This run uses the IHP SG13G2 PDK with a modified .lib file. The gates' delay, capacitance and power values were changed, so the results differ from those of the original IHP SG13G2. The other PDK files (.lef, .gds, wire RC) are unchanged.

--- src/rtl/sram_req_ctrl_if.sv ---
// Request/response handshake bundle between the SoC bus slave and sram_req_ctrl.
interface sram_req_ctrl_if;
    logic        req_valid;
    logic        req_ready;
    logic        req_write;
    logic [18:0] req_addr;
    logic [31:0] req_wdata;
    logic [3:0]  req_wstrb;
    logic        resp_valid;
    logic        resp_ready;
    logic        resp_write;
    logic [31:0] resp_rdata;
    logic        resp_err;

    modport master (
        output req_valid, req_write, req_addr, req_wdata, req_wstrb, resp_ready,
        input  req_ready, resp_valid, resp_write, resp_rdata, resp_err
    );

    modport slave (
        input  req_valid, req_write, req_addr, req_wdata, req_wstrb, resp_ready,
        output req_ready, resp_valid, resp_write, resp_rdata, resp_err
    );
endinterface

--- src/rtl/sram_req_ctrl.sv ---
// Valid/ready front end for SRAM_512k: issues accesses, captures read data one cycle later,
// and returns in-order responses through a credit-protected FIFO. Optional: SRAM_REQ_CTRL_ALIGN_CHECK_EN.
module sram_req_ctrl #(
    parameter int FIFO_DEPTH = 3
) (
    input  logic           clk,
    input  logic           rst,
    sram_req_ctrl_if.slave bus,
    output logic           o_sram_cs,
    output logic           o_sram_oe,
    output logic [3:0]     o_sram_web,
    output logic [16:0]    o_sram_a,
    output logic [31:0]    o_sram_di,
    input  logic [31:0]    i_sram_do
);
    localparam int PW = (FIFO_DEPTH > 1) ? $clog2(FIFO_DEPTH) : 1;
    localparam int CW = $clog2(FIFO_DEPTH + 1);

    typedef struct packed {
        logic        write;
        logic [31:0] rdata;
        logic        err;
    } resp_t;

    logic          r_pend;
    logic          r_pend_write;
    logic          r_pend_err;
    logic [PW-1:0] r_wr_ptr;
    logic [PW-1:0] r_rd_ptr;
    logic [CW-1:0] r_count;
    resp_t         r_mem [FIFO_DEPTH];

    logic          w_accept;
    logic          w_misalign;
    logic          w_push;
    logic          w_pop;
    logic [CW:0]   w_used;
    resp_t         w_push_entry;
    resp_t         w_head;

    function automatic logic [PW-1:0] next_ptr(input logic [PW-1:0] p);
        return (p == PW'(FIFO_DEPTH - 1)) ? '0 : p + PW'(1);
    endfunction

`ifdef SRAM_REQ_CTRL_ALIGN_CHECK_EN
    assign w_misalign = (bus.req_addr[1:0] != 2'b00);
`else
    assign w_misalign = 1'b0;
`endif

    // One credit per FIFO slot; an in-flight access already owns the slot it will push into.
    assign w_used        = {1'b0, r_count} + {{CW{1'b0}}, r_pend};
    assign bus.req_ready = (w_used < (CW+1)'(FIFO_DEPTH));
    assign w_accept      = bus.req_valid && bus.req_ready && !rst;

    always_comb begin
        // NOTE: every output gets a default first, so no path through this block infers a latch.
        o_sram_cs  = 1'b0;
        o_sram_web = 4'hF;
        o_sram_a   = bus.req_addr[18:2];
        o_sram_di  = bus.req_wdata;
        if (w_accept && !w_misalign) begin
            o_sram_cs = 1'b1;
            if (bus.req_write) begin
                o_sram_web = ~bus.req_wstrb;
            end
        end
    end

    always_ff @(posedge clk) begin
        // NOTE: sequential state uses non-blocking assignments so every register samples pre-edge values.
        if (rst) begin
            r_pend       <= 1'b0;
            r_pend_write <= 1'b0;
            r_pend_err   <= 1'b0;
        end else begin
            r_pend       <= w_accept;
            r_pend_write <= bus.req_write;
            r_pend_err   <= w_misalign;
        end
    end

    // The SRAM output follows its address latch, so read data is only valid in the cycle after issue.
    assign o_sram_oe          = r_pend && !r_pend_write;
    assign w_push             = r_pend;
    assign w_push_entry.write = r_pend_write;
    assign w_push_entry.rdata = (r_pend_write || r_pend_err) ? 32'h0 : i_sram_do;
    assign w_push_entry.err   = r_pend_err;
    assign w_pop              = bus.resp_valid && bus.resp_ready;

    always_ff @(posedge clk) begin
        // NOTE: storage is not reset; the resp_* outputs are masked by resp_valid so stale entries never show.
        if (w_push) begin
            r_mem[r_wr_ptr] <= w_push_entry;
        end
    end

    always_ff @(posedge clk) begin
        if (rst) begin
            r_wr_ptr <= '0;
            r_rd_ptr <= '0;
            r_count  <= '0;
        end else begin
            if (w_push) begin
                r_wr_ptr <= next_ptr(r_wr_ptr);
            end
            if (w_pop) begin
                r_rd_ptr <= next_ptr(r_rd_ptr);
            end
            if (w_push && !w_pop) begin
                r_count <= r_count + CW'(1);
            end else if (!w_push && w_pop) begin
                r_count <= r_count - CW'(1);
            end
        end
    end

    assign w_head         = r_mem[r_rd_ptr];
    assign bus.resp_valid = (r_count != '0);
    assign bus.resp_write = bus.resp_valid && w_head.write;
    assign bus.resp_rdata = bus.resp_valid ? w_head.rdata : 32'h0;
    assign bus.resp_err   = bus.resp_valid && w_head.err;
endmodule

--- src/flat_wrapper.sv ---
// flat-port wrapper written by rule: the top's interface ports become plain ports
module sram_req_ctrl_flat 
#(
    parameter int FIFO_DEPTH = 3
)
  (clk, rst, o_sram_cs, o_sram_oe, o_sram_web, o_sram_a, o_sram_di, i_sram_do, bus_req_valid, bus_req_write, bus_req_addr, bus_req_wdata, bus_req_wstrb, bus_resp_ready, bus_req_ready, bus_resp_valid, bus_resp_write, bus_resp_rdata, bus_resp_err);
  sram_req_ctrl_if bus_i ();
  input  logic clk;
  input  logic rst;
  output logic o_sram_cs;
  output logic o_sram_oe;
  output logic [3:0] o_sram_web;
  output logic [16:0] o_sram_a;
  output logic [31:0] o_sram_di;
  input  logic [31:0] i_sram_do;
  input wire logic [$bits(bus_i.req_valid)-1:0] bus_req_valid;
  input wire logic [$bits(bus_i.req_write)-1:0] bus_req_write;
  input wire logic [$bits(bus_i.req_addr)-1:0] bus_req_addr;
  input wire logic [$bits(bus_i.req_wdata)-1:0] bus_req_wdata;
  input wire logic [$bits(bus_i.req_wstrb)-1:0] bus_req_wstrb;
  input wire logic [$bits(bus_i.resp_ready)-1:0] bus_resp_ready;
  output wire logic [$bits(bus_i.req_ready)-1:0] bus_req_ready;
  output wire logic [$bits(bus_i.resp_valid)-1:0] bus_resp_valid;
  output wire logic [$bits(bus_i.resp_write)-1:0] bus_resp_write;
  output wire logic [$bits(bus_i.resp_rdata)-1:0] bus_resp_rdata;
  output wire logic [$bits(bus_i.resp_err)-1:0] bus_resp_err;
  assign bus_i.req_valid = bus_req_valid;
  assign bus_i.req_write = bus_req_write;
  assign bus_i.req_addr = bus_req_addr;
  assign bus_i.req_wdata = bus_req_wdata;
  assign bus_i.req_wstrb = bus_req_wstrb;
  assign bus_i.resp_ready = bus_resp_ready;
  assign bus_req_ready = bus_i.req_ready;
  assign bus_resp_valid = bus_i.resp_valid;
  assign bus_resp_write = bus_i.resp_write;
  assign bus_resp_rdata = bus_i.resp_rdata;
  assign bus_resp_err = bus_i.resp_err;
  sram_req_ctrl #(.FIFO_DEPTH(FIFO_DEPTH)) u_core (.clk(clk), .rst(rst), .bus(bus_i), .o_sram_cs(o_sram_cs), .o_sram_oe(o_sram_oe), .o_sram_web(o_sram_web), .o_sram_a(o_sram_a), .o_sram_di(o_sram_di), .i_sram_do(i_sram_do));
endmodule
--- config.mk ---
export PLATFORM = ihp-sg13g2
export DESIGN_NAME = sram_req_ctrl_flat
export DESIGN_NICKNAME = d
export VERILOG_FILES = /design/src/rtl/sram_req_ctrl_if.sv /design/src/rtl/sram_req_ctrl.sv /design/src/flat_wrapper.sv
export SDC_FILE = /design/constraint.sdc
export NUM_CORES = 1
export LEC_CHECK = 0
export BUFFER_PORTS_ARGS = -buffer_cell sg13g2_buf_2
export CORE_MARGIN = 24
export CORE_UTILIZATION = 57
export CTS_CLUSTER_SIZE = 7
export DETAILED_ROUTE_END_ITERATION = 8
export LIB_FILES = /design/modified/sg13g2_stdcell_typ_1p20V_25C.lib
export PLACE_DENSITY = 0.87
export SYNTH_ARGS = -nofsm -noshare
export SYNTH_HDL_FRONTEND = slang
export SYNTH_SLANG_ARGS = --single-unit
export TNS_END_PERCENT = 100
--- constraint.sdc ---
create_clock -name clk -period 1 [get_ports clk]
set_input_delay 0.1 -clock clk [delete_from_list [all_inputs] [get_ports clk]]
set_output_delay 0.1 -clock clk [all_outputs]
set_load 0.02 [all_outputs]
--- ihp-sg13g2_excerpts/config.mk ---
# Some lines of ihp-sg13g2/config.mk
# The design's config.mk overrides what is set with ?=.
export DONT_USE_CELLS += \
sg13g2_lgcp_1 \
sg13g2_sighold \
sg13g2_slgcp_1 \
sg13g2_dfrbp_2
export MIN_ROUTING_LAYER    ?= Metal2
export MAX_ROUTING_LAYER    ?= Metal5
--- ihp-sg13g2_excerpts/tech.lef ---
# Some lines of ihp-sg13g2/lef/sg13g2_tech.lef
LAYER Metal1
  TYPE ROUTING ;
  DIRECTION HORIZONTAL ;
  PITCH 0.42 ;
  WIDTH 0.16 ;
END Metal1
LAYER Metal2
  TYPE ROUTING ;
  DIRECTION VERTICAL ;
  PITCH 0.48 ;
  WIDTH 0.20 ;
END Metal2
LAYER Metal3
  TYPE ROUTING ;
  DIRECTION HORIZONTAL ;
  PITCH 0.42 ;
  WIDTH 0.20 ;
END Metal3
LAYER Metal4
  TYPE ROUTING ;
  DIRECTION VERTICAL ;
  PITCH 0.48 ;
  WIDTH 0.20 ;
END Metal4
LAYER Metal5
  TYPE ROUTING ;
  DIRECTION HORIZONTAL ;
  PITCH 0.42 ;
  WIDTH 0.20 ;
END Metal5
# Some lines of ihp-sg13g2/lef/sg13g2_stdcell.lef
SITE CoreSite
  CLASS CORE ;
  SIZE 0.48 BY 3.78 ;
END CoreSite
--- ihp-sg13g2_excerpts/setRC.tcl ---
# Some lines of ihp-sg13g2/setRC.tcl
# Resistance in kohm and capacitance in pF, per um of wire. Final timing uses extracted values instead.
set_layer_rc -layer Metal2 -resistance 2.53519E-03 -capacitance 1.69121E-04
set_layer_rc -layer Metal3 -resistance 1.54329E-03 -capacitance 1.82832E-04
set_layer_rc -layer Metal4 -resistance 6.31424E-04 -capacitance 1.66454E-04
set_layer_rc -layer Metal5 -resistance 6.84051E-04 -capacitance 8.57431E-05
set_wire_rc -signal -resistance 2.07259E-03 -capacitance 1.73072E-04
set_wire_rc -clock -resistance 2.48603E-03 -capacitance 1.44812E-04
--- ihp-sg13g2_excerpts/modified/cells.lib ---
/* Modified .lib (not the original IHP SG13G2 values) */
/* Excerpt of the modified library that the flow read. It holds, for a selection of cell families,
   the type with the most instances after synthesis of run 1. Some cells of the worst setup path
   after synthesis of run 1 are included. Some of that path's arcs have their delay table, with only
   the index points near the path's slews and loads. The other tables are samples, cut to their
   first index points. Everything else is left out. */
/* /design/modified/sg13g2_stdcell_typ_1p20V_25C.lib (modified) */
library (sg13g2_stdcell_typ_1p20V_25C) {
  delay_model : table_lookup;
  capacitive_load_unit (1,pf);
  leakage_power_unit : "1pW";
  time_unit : "1ns";
  voltage_unit : "1V";
  nom_voltage : 1.2;
  power_lut_template (POWER_7x7ds1) {
    variable_1 : input_transition_time;
    variable_2 : total_output_net_capacitance;
  }
  lu_table_template (TIMING_DELAY_7x7ds1) {
    variable_1 : input_net_transition;
    variable_2 : total_output_net_capacitance;
  }
  power_lut_template (passive_POWER_7x1ds1) {
    variable_1 : input_transition_time;
  }
  cell (sg13g2_a21oi_1) {
    area : 9.072;
    cell_leakage_power : 104.174;
    pin (Y) {
      direction : "output";
      function : "!((A1*A2)+B1)";
      timing () {
        related_pin : "A1";
        timing_sense : negative_unate;
        timing_type : combinational;
        cell_rise (TIMING_DELAY_7x7ds1) {
          index_1 ("0.0186, 0.0966, 0.174");
          index_2 ("0.001, 0.0234, 0.039");
          values ( \
            "0.0262697, 0.100074, 0.150492", \
            "0.0406828, 0.118251, 0.168907", \
            "0.0485725, 0.133533, 0.184834" \
          );
        }
      }
    }
    pin (A1) {
      direction : "input";
      capacitance : 0.00277281;
      rise_capacitance : 0.00274705;
      fall_capacitance : 0.00279857;
    }
    pin (A2) {
      direction : "input";
      capacitance : 0.00280553;
      rise_capacitance : 0.00284815;
      fall_capacitance : 0.00276291;
    }
    pin (B1) {
      direction : "input";
      capacitance : 0.00264803;
      rise_capacitance : 0.0027129;
      fall_capacitance : 0.00258317;
    }
  }
  cell (sg13g2_and2_1) {
    area : 9.072;
    cell_leakage_power : 246.322;
    pin (X) {
      direction : "output";
      function : "(A*B)";
    }
    pin (A) {
      direction : "input";
      capacitance : 0.00254256;
      rise_capacitance : 0.00254437;
      fall_capacitance : 0.00254074;
    }
    pin (B) {
      direction : "input";
      capacitance : 0.00253612;
      rise_capacitance : 0.0025895;
      fall_capacitance : 0.00248274;
    }
  }
  cell (sg13g2_and3_2) {
    area : 12.7008;
    pin (X) {
      direction : "output";
      function : "(A*B*C)";
      timing () {
        related_pin : "B";
        timing_sense : positive_unate;
        timing_type : combinational;
        cell_rise (TIMING_DELAY_7x7ds1) {
          index_1 ("0.0966, 0.174, 0.3294");
          index_2 ("0.001, 0.0468, 0.078");
          values ( \
            "0.132082, 0.208921, 0.248017", \
            "0.154352, 0.232456, 0.271719", \
            "0.189203, 0.270362, 0.309898" \
          );
        }
      }
    }
    pin (A) {
      direction : "input";
      capacitance : 0.00255446;
      rise_capacitance : 0.00255073;
      fall_capacitance : 0.00255819;
    }
    pin (B) {
      direction : "input";
      capacitance : 0.00252396;
      rise_capacitance : 0.00257083;
      fall_capacitance : 0.00247709;
    }
    pin (C) {
      direction : "input";
      capacitance : 0.00252784;
      rise_capacitance : 0.00258596;
      fall_capacitance : 0.00246972;
    }
  }
  cell (sg13g2_buf_1) {
    area : 7.2576;
    cell_leakage_power : 98.1821;
    pin (X) {
      direction : "output";
      function : "A";
      timing () {
        related_pin : "A";
        timing_sense : positive_unate;
        timing_type : combinational;
        cell_rise (TIMING_DELAY_7x7ds1) {
          index_1 ("0.0186, 0.0966, 0.174");
          index_2 ("0.001, 0.0234");
          values ( \
            "0.0482099, 0.111856", \
            "0.0804851, 0.144751", \
            "0.100674, 0.165656" \
          );
        }
      }
    }
    pin (A) {
      direction : "input";
      capacitance : 0.00282924;
      rise_capacitance : 0.00286591;
      fall_capacitance : 0.00279256;
    }
  }
  cell (sg13g2_dfrbpq_1) {
    area : 48.9888;
    cell_leakage_power : 801.51;
    pin (Q) {
      direction : "output";
      function : "IQ";
      timing () {
        related_pin : "CLK";
        timing_sense : non_unate;
        timing_type : rising_edge;
        cell_fall (TIMING_DELAY_7x7ds1) {
          index_1 ("0.0186, 0.0966, 0.174");
          index_2 ("0.001, 0.0234");
          values ( \
            "0.0817711, 0.110833", \
            "0.101704, 0.130832", \
            "0.115104, 0.144217" \
          );
        }
      }
    }
    pin (CLK) {
      direction : "input";
      capacitance : 0.00337901;
      rise_capacitance : 0.00362261;
      fall_capacitance : 0.00309481;
      internal_power () {
        rise_power (passive_POWER_7x1ds1) {
          index_1 ("0.0186, 0.0966");
          values ( \
            "0.00817463, 0.00788877" \
          );
        }
      }
    }
    pin (D) {
      direction : "input";
      capacitance : 0.00173194;
      rise_capacitance : 0.00171963;
      fall_capacitance : 0.00174426;
    }
    pin (RESET_B) {
      direction : "input";
      capacitance : 0.00620573;
      rise_capacitance : 0.00621784;
      fall_capacitance : 0.00619562;
    }
    ff (IQ,IQN) {
      clear : "RESET_B'";
      clocked_on : "CLK";
      next_state : "D";
    }
  }
  cell (sg13g2_inv_1) {
    area : 5.4432;
    cell_leakage_power : 81.2741;
    pin (Y) {
      direction : "output";
      function : "!(A)";
      timing () {
        related_pin : "A";
        timing_sense : negative_unate;
        timing_type : combinational;
        cell_rise (TIMING_DELAY_7x7ds1) {
          index_1 ("0.0186, 0.0966");
          index_2 ("0.001, 0.0234, 0.039");
          values ( \
            "0.0191252, 0.0789541, 0.119167", \
            "0.0370451, 0.118462, 0.160278" \
          );
        }
      }
    }
    pin (A) {
      direction : "input";
      capacitance : 0.00289612;
      rise_capacitance : 0.00294839;
      fall_capacitance : 0.00284387;
    }
  }
  cell (sg13g2_mux2_1) {
    area : 18.144;
    cell_leakage_power : 224.168;
    pin (X) {
      direction : "output";
      function : "(!S*A0)+(S*A1)";
      timing () {
        related_pin : "A0";
        timing_sense : positive_unate;
        timing_type : combinational;
        cell_rise (TIMING_DELAY_7x7ds1) {
          index_1 ("0.0186, 0.0966");
          index_2 ("0.001, 0.0234, 0.039");
          values ( \
            "0.0583219, 0.110455, 0.143224", \
            "0.0845385, 0.136917, 0.169757" \
          );
        }
      }
      internal_power () {
        related_pin : "S";
        rise_power (POWER_7x7ds1) {
          index_1 ("0.0186, 0.0966, 0.174");
          index_2 ("0.001, 0.0234");
          values ( \
            "0.00825986, 0.00860621", \
            "0.00817674, 0.00850552", \
            "0.00814835, 0.0084127" \
          );
        }
      }
    }
    pin (A0) {
      direction : "input";
      capacitance : 0.00361472;
      rise_capacitance : 0.00366991;
      fall_capacitance : 0.0035595;
    }
    pin (A1) {
      direction : "input";
      capacitance : 0.00374999;
      rise_capacitance : 0.00380497;
      fall_capacitance : 0.00369502;
    }
    pin (S) {
      direction : "input";
      capacitance : 0.0065654;
      rise_capacitance : 0.00662557;
      fall_capacitance : 0.00650524;
    }
  }
  cell (sg13g2_nand2_1) {
    area : 7.2576;
    cell_leakage_power : 116.181;
    pin (Y) {
      direction : "output";
      function : "!(A*B)";
      timing () {
        related_pin : "B";
        timing_sense : negative_unate;
        timing_type : combinational;
        cell_fall (TIMING_DELAY_7x7ds1) {
          index_1 ("0.0186, 0.0966");
          index_2 ("0.001, 0.0234");
          values ( \
            "0.0199847, 0.0730598", \
            "0.0340258, 0.0940842" \
          );
        }
      }
    }
    pin (A) {
      direction : "input";
      capacitance : 0.00317452;
      rise_capacitance : 0.0032204;
      fall_capacitance : 0.00312864;
    }
    pin (B) {
      direction : "input";
      capacitance : 0.00327593;
      rise_capacitance : 0.00340563;
      fall_capacitance : 0.00314622;
    }
  }
  cell (sg13g2_nor2b_1) {
    area : 9.072;
    cell_leakage_power : 225.346;
    pin (Y) {
      direction : "output";
      function : "!(A+!B_N)";
      timing () {
        related_pin : "A";
        timing_sense : negative_unate;
        timing_type : combinational;
        cell_rise (TIMING_DELAY_7x7ds1) {
          index_1 ("0.0186, 0.0966");
          index_2 ("0.001, 0.0234, 0.039");
          values ( \
            "0.0250786, 0.119342, 0.183362", \
            "0.0413604, 0.144386, 0.208487" \
          );
        }
      }
      internal_power () {
        related_pin : "B_N";
        rise_power (POWER_7x7ds1) {
          index_1 ("0.0186, 0.0966");
          index_2 ("0.001, 0.0234");
          values ( \
            "0.00536998, 0.00557584", \
            "0.00524736, 0.00551086" \
          );
        }
      }
    }
    pin (A) {
      direction : "input";
      capacitance : 0.00274807;
      rise_capacitance : 0.00281754;
      fall_capacitance : 0.00267861;
    }
    pin (B_N) {
      direction : "input";
      capacitance : 0.00212997;
      rise_capacitance : 0.00215836;
      fall_capacitance : 0.0021016;
    }
  }
  cell (sg13g2_o21ai_1) {
    area : 9.072;
    cell_leakage_power : 191.226;
    pin (Y) {
      direction : "output";
      function : "!((A1+A2)*B1)";
      timing () {
        related_pin : "A1";
        timing_sense : negative_unate;
        timing_type : combinational;
        cell_rise (TIMING_DELAY_7x7ds1) {
          index_1 ("0.0186, 0.0966");
          index_2 ("0.0234, 0.039");
          values ( \
            "0.210209, 0.311125", \
            "0.24067, 0.341852" \
          );
        }
      }
    }
    pin (A1) {
      direction : "input";
      capacitance : 0.00316926;
      rise_capacitance : 0.00325633;
      fall_capacitance : 0.00308218;
    }
    pin (A2) {
      direction : "input";
      capacitance : 0.00314016;
      rise_capacitance : 0.00331589;
      fall_capacitance : 0.00296444;
    }
    pin (B1) {
      direction : "input";
      capacitance : 0.00301705;
      rise_capacitance : 0.00310164;
      fall_capacitance : 0.00293246;
    }
  }
  cell (sg13g2_or3_1) {
    area : 12.7008;
    cell_leakage_power : 178.008;
    pin (X) {
      direction : "output";
      function : "(A+B+C)";
      timing () {
        related_pin : "A";
        timing_sense : positive_unate;
        timing_type : combinational;
        cell_rise (TIMING_DELAY_7x7ds1) {
          index_1 ("0.0186, 0.0966");
          index_2 ("0.001, 0.0234");
          values ( \
            "0.0342149, 0.0700644", \
            "0.0558843, 0.0919428" \
          );
        }
      }
    }
    pin (A) {
      direction : "input";
      capacitance : 0.00264611;
      rise_capacitance : 0.00265691;
      fall_capacitance : 0.00263533;
    }
    pin (B) {
      direction : "input";
      capacitance : 0.00257818;
      rise_capacitance : 0.00261567;
      fall_capacitance : 0.0025407;
    }
    pin (C) {
      direction : "input";
      capacitance : 0.00245114;
      rise_capacitance : 0.00254938;
      fall_capacitance : 0.00235292;
    }
  }
  cell (sg13g2_tiehi) {
    area : 7.2576;
    cell_leakage_power : 93.4864;
    pin (L_HI) {
      direction : "output";
      function : "1";
    }
  }
}
Results with the modified .lib:
=== Yosys cells after proc, flatten, opt, wreduce, memory -nomap -nowiden ===
Memory sizes are Yosys's and may differ from the RTL's. A register that Yosys moved wholly into a read port is not among the register bits.
Cells that the tools add are included.

* Flip-flop bits (word level): 8
* Bits in latches: 0
* Memory bits (writable): 99
* Bits in read-only memories: 0
* Input port bits: 92
* Output and inout port bits: 91
* Word-level logic and storage cells: 42
* Memories kept: 1

{| class="wikitable"
|+ Memories
! name !! depth !! width !! read ports !! clocked after memory_dff !! write ports !! line !! RTL
|-
| u_core.r_mem || 3 || 33 || 1 || 1 || 1 || sram_req_ctrl.sv:31 || <nowiki>resp_t r_mem [FIFO_DEPTH];</nowiki>
|}

* Add/subtract/negate cells: 5
* Multiply operators: 0
* Div/mod/pow operators: 0
* Order comparisons: 1
* Equal/unequal tests: 2
* Shift operators: 0
* Mux-type cells: 13
* Bitwise operators: 1
* Reductions and logical operators: 14

{| class="wikitable"
|+ Operators with widths
! kind !! count
|-
| $mux W32 || 2
|-
| $mux W2 || 6
|-
| $mux W4 || 2
|-
| $logic_and A1 B1 Y1 || 7
|-
| $add A2 B1 Y2 const B || 3
|-
| $eq A2 B2 Y1 const B || 2
|-
| $logic_not A1 Y1 || 4
|-
| $not A4 Y4 || 1
|-
| $reduce_bool A2 Y1 || 2
|-
| $add A2 B1 Y3 || 1
|-
| $lt A3 B2 Y1 const B || 1
|-
| $mux W1 || 3
|-
| $sub A2 B1 Y2 const B || 1
|-
| $logic_and A1 B1 Y1 const B || 1
|}

=== Longest topological paths before layout ===
Gate-level depths: netlist of run 1.

* Depth after elaboration: 5
* Mapped depth: 6
* Depth with buffers taken out: 4

=== Least setup slack after synthesis of run 1 ===
Ideal clock, no wire load.

* Path type: reg2out
* Start point: reg u_core.r_pend
* End point: out o_sram_web[0]
* Arrival time: 0.626 ns
* Required time: 0.900 ns
* Path slack: 0.274 ns
* Cell stages (with the launch flop): 4
* Path buffers: 0
* Cell sequence: dfrbpq_1 o21ai_1 and3_2 nand2_1

* Longest elaborated chain between the ends: 5

{| class="wikitable"
|+ RTL lines
! element !! line !! RTL
|-
| start, declared || sram_req_ctrl.sv:25 || <nowiki>logic r_pend;</nowiki>
|-
| start signal, assigned || sram_req_ctrl.sv:77 || <nowiki>r_pend <= w_accept;</nowiki>
|-
| $add A2 B1 Y3 || sram_req_ctrl.sv:52 || <nowiki>assign w_used = {1'b0, r_count} + {{CW{1'b0}}, r_pend};</nowiki>
|-
| $lt A3 B2 Y1 || sram_req_ctrl.sv:53 || <nowiki>assign bus.req_ready = (w_used < (CW+1)'(FIFO_DEPTH));</nowiki>
|-
| via bus_req_ready || flat_wrapper.sv:22 || <nowiki>output wire logic [$bits(bus_i.req_ready)-1:0] bus_req_ready;</nowiki>
|-
| $logic_and A1 B1 Y1 (2 in series) || sram_req_ctrl.sv:54 || <nowiki>assign w_accept = bus.req_valid && bus.req_ready && !rst;</nowiki>
|-
| $mux W4 || sram_req_ctrl.sv:62 || <nowiki>if (w_accept && !w_misalign) begin</nowiki>
|-
| end, declared || flat_wrapper.sv:12 || <nowiki>output logic [3:0] o_sram_web;</nowiki>
|}

The timed path passes the listed nets, and every way through them passes these cells.

=== Use of the excerpt's cells after synthesis of run 1 ===
{| class="wikitable"
|+ Cells by type
! library cell !! count !! area (sq um)
|-
| dfrbpq_1 || 109 || 5339.8
|-
| nand2_1 || 72 || 522.5
|-
| mux2_1 || 69 || 1251.9
|-
| nor2b_1 || 69 || 626.0
|-
| o21ai_1 || 66 || 598.8
|-
| buf_1 || 58 || 420.9
|-
| a21oi_1 || 6 || 54.4
|-
| inv_1 || 3 || 16.3
|-
| and2_1 || 2 || 18.1
|-
| and3_2 || 1 || 12.7
|-
| or3_1 || 1 || 12.7
|-
| tiehi || 1 || 7.3
|-
| other types (13) || 148 || 1562.2
|-
| all cells || 605 || 10443.7
|}

=== Worst setup path after synthesis of run 1, arc by arc ===
Ideal clock, no wire load.

* Path type: reg2out
* Clock arrival at the launching flip-flop: 0.0000 ns

{| class="wikitable"
|+ Arc by arc
! library cell !! pins !! edges !! input transition (ns) !! load capacitance (pF) !! cell delay (ns) !! output arrival (ns)
|-
| dfrbpq_1 || CLK->Q || rise->fall || 0.0000 || 0.0227 || 0.1052 || 0.1052
|-
| o21ai_1 || A1->Y || fall->rise || 0.0407 || 0.0277 || 0.2464 || 0.3516
|-
| and3_2 || B->X || rise->rise || 0.2843 || 0.0136 || 0.2012 || 0.5528
|-
| nand2_1 || B->Y || rise->fall || 0.0513 || 0.0200 || 0.0734 || 0.6262
|}

* Arrival time: 0.6262 ns
* Required time: 0.9000 ns
* Path slack: 0.2738 ns

Results with the modified .lib:
==> out/metrics.csv, run 1 <==
stage,metric,value,unit
global_routing,grt_max_degree,17,
logic_synthesis,synth_comb_area_leader,simple AND/OR/NAND/NOR gates,
setup_path,critPathKind,flip-flop to output pin,
logic_synthesis,synth_most_common_cell,dfrbpq_1,
logic_synthesis,synthMuxAreaShare,12.0,%
sta,finalHoldViolCount,0,
status,violations,"fanout limit, setup timing",
logic_synthesis,yosys-top-cells-area,"dfrbpq_1 (51%), mux2_1 (12%), nor2b_1 (6.0%), o21ai_1 (5.7%), nand2_1 (5.0%)",
routing,first_pass_iters,4,
clock_network,path_clk_slew,40,ps
die,nWellTaps,0,
placed_design,gp_congestion,0.540,
power_and_ir_drop,leakage,565,nW
logic_synthesis,yosys_most_used_dff,dfrbpq_1,
worst_hold_path,worstHoldEndpoint,u_core.r_mem[2][17],
setup_path,endpoint_kind,output pin,
setup_path,cp_max_fo,8,
routing,vias_per_cell,5.48,
logic_synthesis,ys_top_cells_by_count,"dfrbpq_1 (109), nand2_1 (72), mux2_1 (69), nor2b_1 (69), o21ai_1 (66)",
logic_synthesis,syn_inst,605,
sta,report.final.slew_viol_count,0,
placed_design,io_buffers,81,
sta,maxSlewHeadroom,91.2,%
logic_synthesis,synth_xor_area_share,0,%
clock_network,clock_latency,360,ps
routing,ant_nets,0,
sta,drv_fanout,1,
setup_path,ff2ff_path_depth,11,
logic_synthesis,ys_warn_count,1,
logic_synthesis,synth_top_area_share,51.1,%
global_routing,grt-ovfl-total,0,
logic_synthesis,seq_area_frac_synth,51.1,%
clock_network,cts_max_level,4,
logic_synthesis,synth_compound_area_share,6.25,%
setup_path,start_kind,flip-flop,
setup_path,r2r-start,u_core.r_pend,
die,core-area,0.0179,mm^2
status,status,finished with violations,
sta,worst_pin_slew,221,ps
global_routing,grt_usage,8.49,%
routing,first_iter_violations,304,
worst_hold_path,hold_class,flip-flop to flip-flop,
routing,routedWlPerCell,25.3,um
die,fp.dieH,183,um
routing,drt_wl_total,21.6,mm
final_layout,fillers,755,
routing,num_vias,4678,
clock_network,cts_sinks,109,
clock_network,clk_path_buf_depth,2,
worst_hold_path,hold_start,u_core.r_mem[2][17],
clock_network,root_buffer,buf_4,
global_routing,grt_pass1_wl,32.7,mm
worst_hold_path,hold_depth,2,
clock_network,cts_tree,built,
die,dieArea,0.0336,mm^2
logic_synthesis,synth.distinct_cells,25,
sta,fmax,0.913,GHz
sta,finalSetupViolCount,32,
final_layout,insertedDiodeCount,0,
final_layout,utilization,74.9,%
setup_path,worstPathArrival,1000,ps
sta,fin_ws,-95.5,ps
final_layout,drive_above_1_share,21.1,%
final_layout,syn2layout_area_growth,28.4,%
die,num_rows,35,
global_routing,grt_pass1_vias,4776,
clock_network,cts_buffers,17,
sta,timing.final.crit_share,110,%
die,io_pins,183,
sta,period_needed,1100,ps
setup_path,r2r_slack,20,ps
die,die_x,183,um
placed_design,dp_hpwl,15.5,mm
final_layout,final_cells,854,
placed_design,dp.cells,771,
logic_synthesis,synth_top_cell_by_area,dfrbpq_1,
die,start_util,58.3,%
power_and_ir_drop,power.density,707,mW/mm^2
power_and_ir_drop,vdd_ir_drop_max,5.21,mV
routing,drcViolationCount,0,
logic_synthesis,synth_area_per_cell,17.3,um^2
sta,fin_worst_skew,7.70,ps
final_layout,final_nets,945,
flow_run,timing.max_cap.violations,0,
setup_path,cp.required,900,ps
sta,rsz0062_at_grt,yes,
logic_synthesis,syn_area,0.0104,mm^2
logic_synthesis,ys_ff_latch,109,
setup_path,reg2reg_to,u_core.r_pend,
logic_synthesis,synth_simple_gate_area_share,20.7,%
global_routing,grt_antenna_before_repair,0,
[power by group]
| group | internal [W] | switching (W) | total (W) |
|---|---|---|---|
| Sequential | 0.00529 | 0.000401 | 0.00569 |
| Combinational | 0.000781 | 0.000786 | 0.00157 |
| Clock | 0.00102 | 0.00120 | 0.00222 |
| Total | 0.00709 | 0.00239 | 0.00947 |
[routing by layer]
metal / GRT usage, % / share of wire [%] / up-vias / wire [um]
Metal5: 0 / 0 / - / 0
Metal3: 12.4 / 39 / 135 / 8460
Metal1: - / - / 2412 / -
Metal4: 0.522 / 3.5 / 0 / 753
Metal2: 22.3 / 57 / 2131 / 12400
[metrics by stage]
| stage | total power (W) | setup WS, ps | hold slack, ps | TNS, ps | cell area, um^2 |
|---|---|---|---|---|---|
| 3_5_place_dp | 0.00704 | 139 | 158 | 0 | 11600 |
| 3_3_place_gp | 0.00690 | 164 | 155 | 0 | 11600 |
| 2_1_floorplan | 0.00671 | 274 | 150 | 0 | 11200 |
| 4_1_cts | 0.00939 | -99.9 | 164 | -2080 | 13000 |
| 6_report | 0.00947 | -95.5 | 162 | -1430 | 13400 |
| 5_1_grt | 0.00990 | -160 | 169 | -4050 | 13400 |
[state kept, by name (all words and copies together), names as in the netlist, named ones only]
| register | flops |
|---|---|
| u_core.r_count | 2 |
| u_core.r_pend_write | 1 |
| u_core.r_pend | 1 |
| u_core.r_rd_ptr | 2 |
| u_core.r_wr_ptr | 2 |
| u_core.r_mem | 99 |
[final cells by class]
class	instances	area [um^2]	share of cell area, %
Clock buffer	20	419	3.13
Sequential cell	109	5350	39.9
Timing Repair Buffer	214	2560	19.1
Multi-Input combinational cell	398	4260	31.8
Inverter	3	18.1	0.135
Tie cell	110	798	5.95
[critical path, cell delays in order (launching register included)]
cell and delay [ps]:
dfrbpq_2 160, buf_16 100, buf_8 70, mux2_1 120, nor2_2 60, nor3_2 30, buf_2 100
[cells by family after synthesis]
logic type | count (synthesis)
simple gates | 257
flops | 109
buf+inv | 96
compound gates | 72
mux | 69
other cells | 2
[placed cells by master, fill, tap and decap left out]
master | Yosys | final
tiehi | 1 | 109
buf_2 | 16 | 86
mux2_1 | 69 | 69
nor3_2 | 0 | 17
and2_1 | 2 | 1
inv_1 | 3 | 2
nand3b_1 | 2 | 2
buf_1 | 58 | 63
nand2b_1 | 34 | 34
o21ai_1 | 66 | 66
buf_16 | 3 | 3
nor2b_1 | 69 | 67
and3_1 | 1 | 1
inv_2 | 0 | 1
nand2_2 | 0 | 4
nand2_1 | 72 | 68
dfrbpq_1 | 109 | 104
nor2b_2 | 2 | 4
tielo | 1 | 1
dfrbpq_2 | 0 | 5
buf_4 | 8 | 6
a21oi_1 | 6 | 6
nor2_1 | 38 | 24
and3_2 | 1 | 1
nor2_2 | 0 | 14
or3_1 | 1 | 1
buf_8 | 8 | 38
nor4_1 | 1 | 1
dlygate4sd3_1 | 0 | 38
nand4_1 | 1 | 1
and2_2 | 0 | 1
nor3_1 | 33 | 16
[timing repair]
action                                  4_1_cts  5_1_grt
gates resized for setup                      57       39
endpoints found under the hold margin       106        0
endpoints found under the setup margin       37       38
setup buffers                                11       14
pin swaps                                     4        7
hold buffers                                 38        0
[how the worst max path moves through the flow]
stage	slack (ps)	startpoint	endpoint
after global placement	160	flip-flop	bus_resp_rdata[10]
final	-100	flip-flop	bus_resp_rdata[5]
after detailed placement	140	flip-flop	bus_resp_rdata[10]
after CTS	-100	flip-flop	bus_resp_rdata[10]
after floorplan	270	u_core.r_pend	o_sram_web[0]
after global routing	-160	flip-flop	bus_resp_rdata[11]
No activity file was read; power rests on OpenSTA's default activity.
==> run 2, diff against run 1 <==
--- a/config.mk
+++ b/config.mk
@@ -12,6 +12,7 @@
 export DETAILED_ROUTE_END_ITERATION = 8
 export LIB_FILES = /design/modified/sg13g2_stdcell_typ_1p20V_25C.lib
 export PLACE_DENSITY = 0.87
+export SKIP_LAST_GASP = 1
 export SYNTH_ARGS = -nofsm -noshare
 export SYNTH_HDL_FRONTEND = slang
 export SYNTH_SLANG_ARGS = --single-unit
Results with the modified .lib:
==> out/metrics.csv, run 2 (synthesized netlist as in run 1, its figures left out) <==
stage,metric,value,unit,change
final_layout,fin_area,0.0134,mm^2,about the same
clock_network,cts_max_level,4,,unchanged
routing,first_pass_iters,5,,was 4
routing,num_vias,4655,,"was 4,678"
die,core-area,0.0179,mm^2,unchanged
setup_path,critPathKind,flip-flop to output pin,,unchanged
sta,finalSetupViolCount,32,,unchanged
final_layout,syn2layout_area_growth,27.9,%,was 28.4%
sta,timing.final.crit_share,111,%,was 110%
sta,period_needed,1110,ps,was 1100 ps
setup_path,endpoint_kind,output pin,,unchanged
global_routing,grt_max_degree,17,,unchanged
power_and_ir_drop,leakage,570,nW,was 565 nW
placed_design,place_area,0.0116,mm^2,unchanged
final_layout,final_cells,852,,was 854
routing,wl_metal4,770,um,was 753 um
status,status,finished with violations,,unchanged
power_and_ir_drop,pwr-share-seq,60.2,%,was 60.0%
clock_network,path_clk_slew,40,ps,about the same
placed_design,dp.cells,771,,unchanged
routing,first_iter_violations,283,,was 304
power_and_ir_drop,power.density,708,mW/mm^2,was 707 mW/mm^2
final_layout,final_common_cell,tiehi,,unchanged
power_and_ir_drop,combPwrFrac,16.5,%,about the same
sta,fin_ws,-112,ps,was -95.5 ps
sta,report.final.slew_viol_count,0,,unchanged
power_and_ir_drop,vdd_ir_drop_max,5.58,mV,was 5.21 mV
clock_network,cts_sinks,109,,unchanged
final_layout,largest_reg_flops,99,,unchanged
clock_network,clock_latency,360,ps,about the same
die,nWellTaps,0,,unchanged
power_and_ir_drop,power.net_switching,0.00237,W,was 0.00239 W
die,num_rows,35,,unchanged
clock_network,cts_buffers,17,,unchanged
sta,fin_hold_ws,162,ps,about the same
global_routing,grt_pass1_wl,32.7,mm,unchanged
power_and_ir_drop,p_int,0.00708,W,was 0.00709 W
final_layout,insertedDiodeCount,0,,unchanged
die,start_util,58.3,%,unchanged
placed_design,io_buffers,81,,unchanged
final_layout,largest-register,u_core.r_mem,,unchanged
die,die_x,183,um,unchanged
global_routing,grt_usage,8.49,%,unchanged
routing,vias_per_cell,5.46,,was 5.48
setup_path,cp_max_fo,8,,unchanged
routing,metal3RoutedLength,8.43,mm,was 8.46 mm
sta,finalHoldViolCount,0,,unchanged
flow_run,timing.max_cap.violations,0,,unchanged
routing,routedWlPerCell,25.3,um,about the same
setup_path,start_kind,flip-flop,,unchanged
worst_hold_path,hold_class,flip-flop to flip-flop,,unchanged
clock_network,clk_path_buf_depth,2,,unchanged
sta,drv_fanout,1,,unchanged
global_routing,grt-ovfl-total,0,,unchanged
die,fp.dieH,183,um,unchanged
final_layout,drive_above_1_share,20.8,%,was 21.1%
die,io_pins,183,,unchanged
final_layout,final_cell_mix,"tiehi (109), dfrbpq_1 (104), buf_2 (88)",,"was tiehi (109), dfrbpq_1 (104), buf_2 (86)"
power_and_ir_drop,clockPowerShare,23.3,%,was 23.4%
setup_path,cp.required,900,ps,about the same
power_and_ir_drop,swShare,25.1,%,was 25.2%
sta,fin_setup_tns,-1490,ps,was -1430 ps
global_routing,grt_antenna_before_repair,0,,unchanged
routing,drt_wl_total,21.6,mm,about the same
sta,rsz0062_at_grt,yes,,unchanged
routing,wl_metal2,12.4,mm,about the same
clock_network,root_buffer,buf_4,,unchanged
sta,fin_worst_skew,7.33,ps,was 7.70 ps
status,violations,"fanout limit, setup timing",,unchanged
routing,drcViolationCount,0,,unchanged
die,dieArea,0.0336,mm^2,unchanged
sta,worst_pin_slew,224,ps,was 221 ps
final_layout,final_nets,943,,was 945
setup_path,worstPathArrival,1010,ps,was 1000 ps
routing,ant_nets,0,,unchanged
placed_design,gp_congestion,0.540,,unchanged
global_routing,grt_pass1_vias,4776,,unchanged
sta,fmax,0.899,GHz,was 0.913 GHz
final_layout,utilization,74.6,%,was 74.9%
placed_design,dp_hpwl,15.5,mm,unchanged
sta,maxSlewHeadroom,91.1,%,was 91.2%
clock_network,cts_tree,built,,unchanged
run 2: power by group through the flow:
stage,registers [W],clock network (W),logic (W)
after floorplan,0.00558,0,0.00113
after global placement,0.00566,0,0.00124
after detailed placement,0.00572,0,0.00132
after CTS,0.00568,0.00224,0.00147
after global routing,0.00576,0.00240,0.00173
final,0.00569,0.00221,0.00156
run 2: worst paths after layout:
path / startpoint / to / slack (ps) / cells past startpoint
hold / removal: u_core.r_mem[2][17] / u_core.r_mem[2][17] / 160 / 2
hold reg to reg: u_core.r_mem[2][17] / u_core.r_mem[2][17] / 160 / 2
setup reg to reg: u_core.r_pend / u_core.r_pend / 20 / 11
setup / recovery: flip-flop / bus_resp_rdata[5] / -110 / 6
run 2: worst max-delay path, cell delays in order (launching register included):
cell and delay (ps):
dfrbpq_2 150, buf_16 100, buf_8 70, mux2_1 110, nor2_2 30, nor3_2 70
buf_2 120
run 2: per-stage QoR:
stage                     total power [W]  setup WS (ps)
after floorplan                   0.00671            274
after global placement            0.00690            164
final                             0.00945           -112
after detailed placement          0.00704            139
after CTS                         0.00939          -99.9
after global routing              0.00989           -171
run 2: timing repair:
item | in CTS | in global routing
resized for setup | 56 | 33
endpoints found under the hold margin | 106 | 0
setup buffers | 11 | 12
hold buffers | 38 | 0
pin swaps | 4 | 7
setup endpoints to repair | 37 | 38
run 2: layout make-up:
cell class                      instances  area (um^2)
Tie cell                              110          798
Multi-Input combinational cell        398         4260
Timing Repair Buffer                  212         2510
Inverter                                3         16.3
Fill cell                             753         4550
Sequential cell                       109         5350
Clock buffer                           20          419
run 2: layer usage:
metal,track usage (%),up-vias,share of wire [%]
Metal5,0,-,0
Metal4,0.522,0,3.6
Metal3,12.4,145,39
Metal2,22.3,2100,57
Metal1,-,2410,-
==> run 3, diff against run 2 <==
--- a/config.mk
+++ b/config.mk
@@ -6,12 +6,14 @@
 export NUM_CORES = 1
 export LEC_CHECK = 0
 export BUFFER_PORTS_ARGS = -buffer_cell sg13g2_buf_2
+export CELL_PAD_IN_SITES_DETAIL_PLACEMENT = 1
+export CELL_PAD_IN_SITES_GLOBAL_PLACEMENT = 2
 export CORE_MARGIN = 24
-export CORE_UTILIZATION = 57
+export CORE_UTILIZATION = 37
 export CTS_CLUSTER_SIZE = 7
 export DETAILED_ROUTE_END_ITERATION = 8
 export LIB_FILES = /design/modified/sg13g2_stdcell_typ_1p20V_25C.lib
-export PLACE_DENSITY = 0.87
+export PLACE_DENSITY_LB_ADDON = 0.1
 export SKIP_LAST_GASP = 1
 export SYNTH_ARGS = -nofsm -noshare
 export SYNTH_HDL_FRONTEND = slang
Results with the modified .lib:
==> out/metrics.csv, run 3 (synthesized netlist as in run 1, its figures left out) <==
stage,metric,value,unit,change
routing,routedWlPerCell,24.9,um,was 25.3 um
setup_path,cp.required,900,ps,about the same
clock_network,cts_tree,built,,unchanged
final_layout,syn2layout_area_growth,29.7,%,was 27.9%
worst_hold_path,hold_class,flip-flop to flip-flop,,unchanged
sta,finalHoldViolCount,0,,unchanged
routing,num_vias,4359,,"was 4,655"
die,fp.dieH,216,um,was 183 um
setup_path,r2r-start,u_core.r_pend,,unchanged
flow_run,timing.max_cap.violations,0,,unchanged
setup_path,worstPathArrival,940,ps,was 1010 ps
die,num_rows,43,,was 35
final_layout,final_common_cell,tiehi,,unchanged
routing,wl_metal2,11.3,mm,was 12.4 mm
routing,metal3RoutedLength,9.02,mm,was 8.43 mm
power_and_ir_drop,power.density,782,mW/mm^2,was 708 mW/mm^2
setup_path,endpoint_kind,output pin,,unchanged
worst_hold_path,hold_depth,2,,unchanged
sta,rsz0062_at_grt,yes,,unchanged
sta,worst_pin_slew,206,ps,was 224 ps
sta,fin_hold_ws,160,ps,was 162 ps
sta,maxSlewHeadroom,91.8,%,was 91.1%
die,io_pins,183,,unchanged
clock_network,cts_sinks,109,,unchanged
final_layout,final_cell_mix,"tiehi (109), dfrbpq_1 (106), buf_2 (101)",,"was tiehi (109), dfrbpq_1 (104), buf_2 (88)"
sta,finalSetupViolCount,13,,was 32
die,die_x,216,um,was 183 um
placed_design,dp_hpwl,15.9,mm,was 15.5 mm
routing,wl_metal4,410,um,was 770 um
final_layout,drive_above_1_share,23.4,%,was 20.8%
placed_design,io_buffers,81,,unchanged
die,start_util,38.2,%,was 58.3%
routing,first_pass_iters,4,,was 5
clock_network,cts_buffers,17,,unchanged
die,nWellTaps,0,,unchanged
routing,first_iter_violations,143,,was 283
sta,fin_worst_skew,8.11,ps,was 7.33 ps
final_layout,fillers,1779,,was 753
sta,fin_ws,-35.3,ps,was -112 ps
routing,drcViolationCount,0,,unchanged
global_routing,grt_max_degree,17,,unchanged
worst_hold_path,worstHoldEndpoint,u_core.r_mem[2][31],,was u_core.r_mem[2][17]
placed_design,dp_slack,118,ps,was 139 ps
clock_network,clock_latency,330,ps,was 360 ps
global_routing,grt_pass1_wl,32.2,mm,was 32.7 mm
sta,timing.final.crit_share,104,%,was 111%
final_layout,largest_reg_flops,99,,unchanged
clock_network,path_clk_slew,30,ps,was 40 ps
final_layout,largest-register,u_core.r_mem,,unchanged
status,status,finished with violations,,unchanged
routing,drt_wl_total,20.7,mm,was 21.6 mm
setup_path,critPathKind,flip-flop to output pin,,unchanged
clock_network,root_buffer,buf_8,,was buf_4
die,core-area,0.0273,mm^2,was 0.0179 mm^2
global_routing,grt-ovfl-total,0,,unchanged
status,violations,"fanout limit, setup timing",,unchanged
setup_path,ff2ff_path_depth,4,,was 11
power_and_ir_drop,vdd_ir_drop_max,12.7,mV,was 5.58 mV
power_and_ir_drop,leakage,1370,nW,was 570 nW
clock_network,clk_path_buf_depth,2,,unchanged
setup_path,r2r_slack,200,ps,was 20 ps
setup_path,reg2reg_to,u_core.r_mem[1][25],,was u_core.r_pend
routing,ant_nets,0,,unchanged
setup_path,cp_max_fo,6,,was 8
placed_design,gp_congestion,0.519,,was 0.540
sta,report.final.slew_viol_count,0,,unchanged
sta,period_needed,1040,ps,was 1110 ps
final_layout,final_nets,921,,was 943
setup_path,start_kind,flip-flop,,unchanged
die,dieArea,0.0467,mm^2,was 0.0336 mm^2
global_routing,grt_usage,5.92,%,was 8.49%
sta,drv_fanout,1,,unchanged
final_layout,insertedDiodeCount,0,,unchanged
global_routing,grt_antenna_before_repair,0,,unchanged
global_routing,grt_pass1_vias,4941,,"was 4,776"
sta,fmax,0.966,GHz,was 0.899 GHz
routing,vias_per_cell,5.25,,was 5.46
clock_network,cts_max_level,4,,unchanged
worst_hold_path,hold_start,u_core.r_mem[2][31],,was u_core.r_mem[2][17]
==> run 3: changes by cell type in the layout (fill, tap and decap cells not counted), moves of 5 or more <==
cell    before  now
nor2_2      13   18
nor3_1      16    5
nor2_1      25   20
buf_1       61   33
buf_16       3   20
buf_2       88  101
nor3_2      17   28
buf_8       36   12
==> run 3: how the worst max path moves through the flow <==
stage               depth (start not counted)                  to     startpoint  slack, ps
detailed placement                          5  bus_resp_rdata[23]      flip-flop        120
floorplan                                   3       o_sram_web[0]  u_core.r_pend        270
global placement                            6   bus_resp_rdata[4]      flip-flop        120
finish                                      5  bus_resp_rdata[23]      flip-flop        -40
CTS                                         5  bus_resp_rdata[23]      flip-flop        -60
global route                                6  bus_resp_rdata[31]      flip-flop       -100
==> run 3: area by class of cell <==
cell class | instances | area, um^2 | area share [%]
tie cells | 110 | 798 | 5.89
clock buffers | 20 | 777 | 5.73
multi-input cells | 398 | 4340 | 32.0
inverters | 3 | 16.3 | 0.121
flip-flops and latches | 109 | 5350 | 39.5
repair buffers | 190 | 2270 | 16.8
==> run 3: power by group <==
group	switching (W)	internal (W)	total, W
logic	0.000735	0.000775	0.00151
registers	0.000372	0.00529	0.00567
clock network	0.00144	0.00197	0.00342
total	0.00255	0.00804	0.0106
==> run 3: per-stage QoR <==
step | power [W] | instance area, um^2 | cells | util [%] | TNS, ps
after floorplan | 0.00671 | 11200 | 713 | - | 0
after global placement | 0.00695 | 11600 | 766 | 42.3 | 0
after detailed placement | 0.00703 | 11600 | 766 | 42.3 | 0
after CTS | 0.0107 | 13300 | 826 | 48.5 | -824
after global routing | 0.0111 | 13500 | 830 | 49.6 | -2050
final | 0.0106 | 13500 | 830 | 49.6 | -138
==> run 3: critical path, stage by stage, from the launching register on <==
cell      delay (ps)
dfrbpq_2         140
buf_4            130
mux2_1            90
nor2_1            20
nor3_1           100
buf_2            130
==> run 3: routing by layer <==
layer   track usage [%]  share of wire [%]  vias to the layer above
Metal5                0                  0                        -
Metal3             9.48                 44                       60
Metal4            0.490                2.0                        0
Metal1                -                  -                     2364
Metal2             14.2                 54                     1935
==> run 3: repair_timing <==
item	4_1_cts	5_1_grt
setup endpoints to repair	37	38
setup buffers	4	4
hold buffers	36	0
hold endpoints to repair	101	0
resized for setup	51	37
pin swaps	3	4
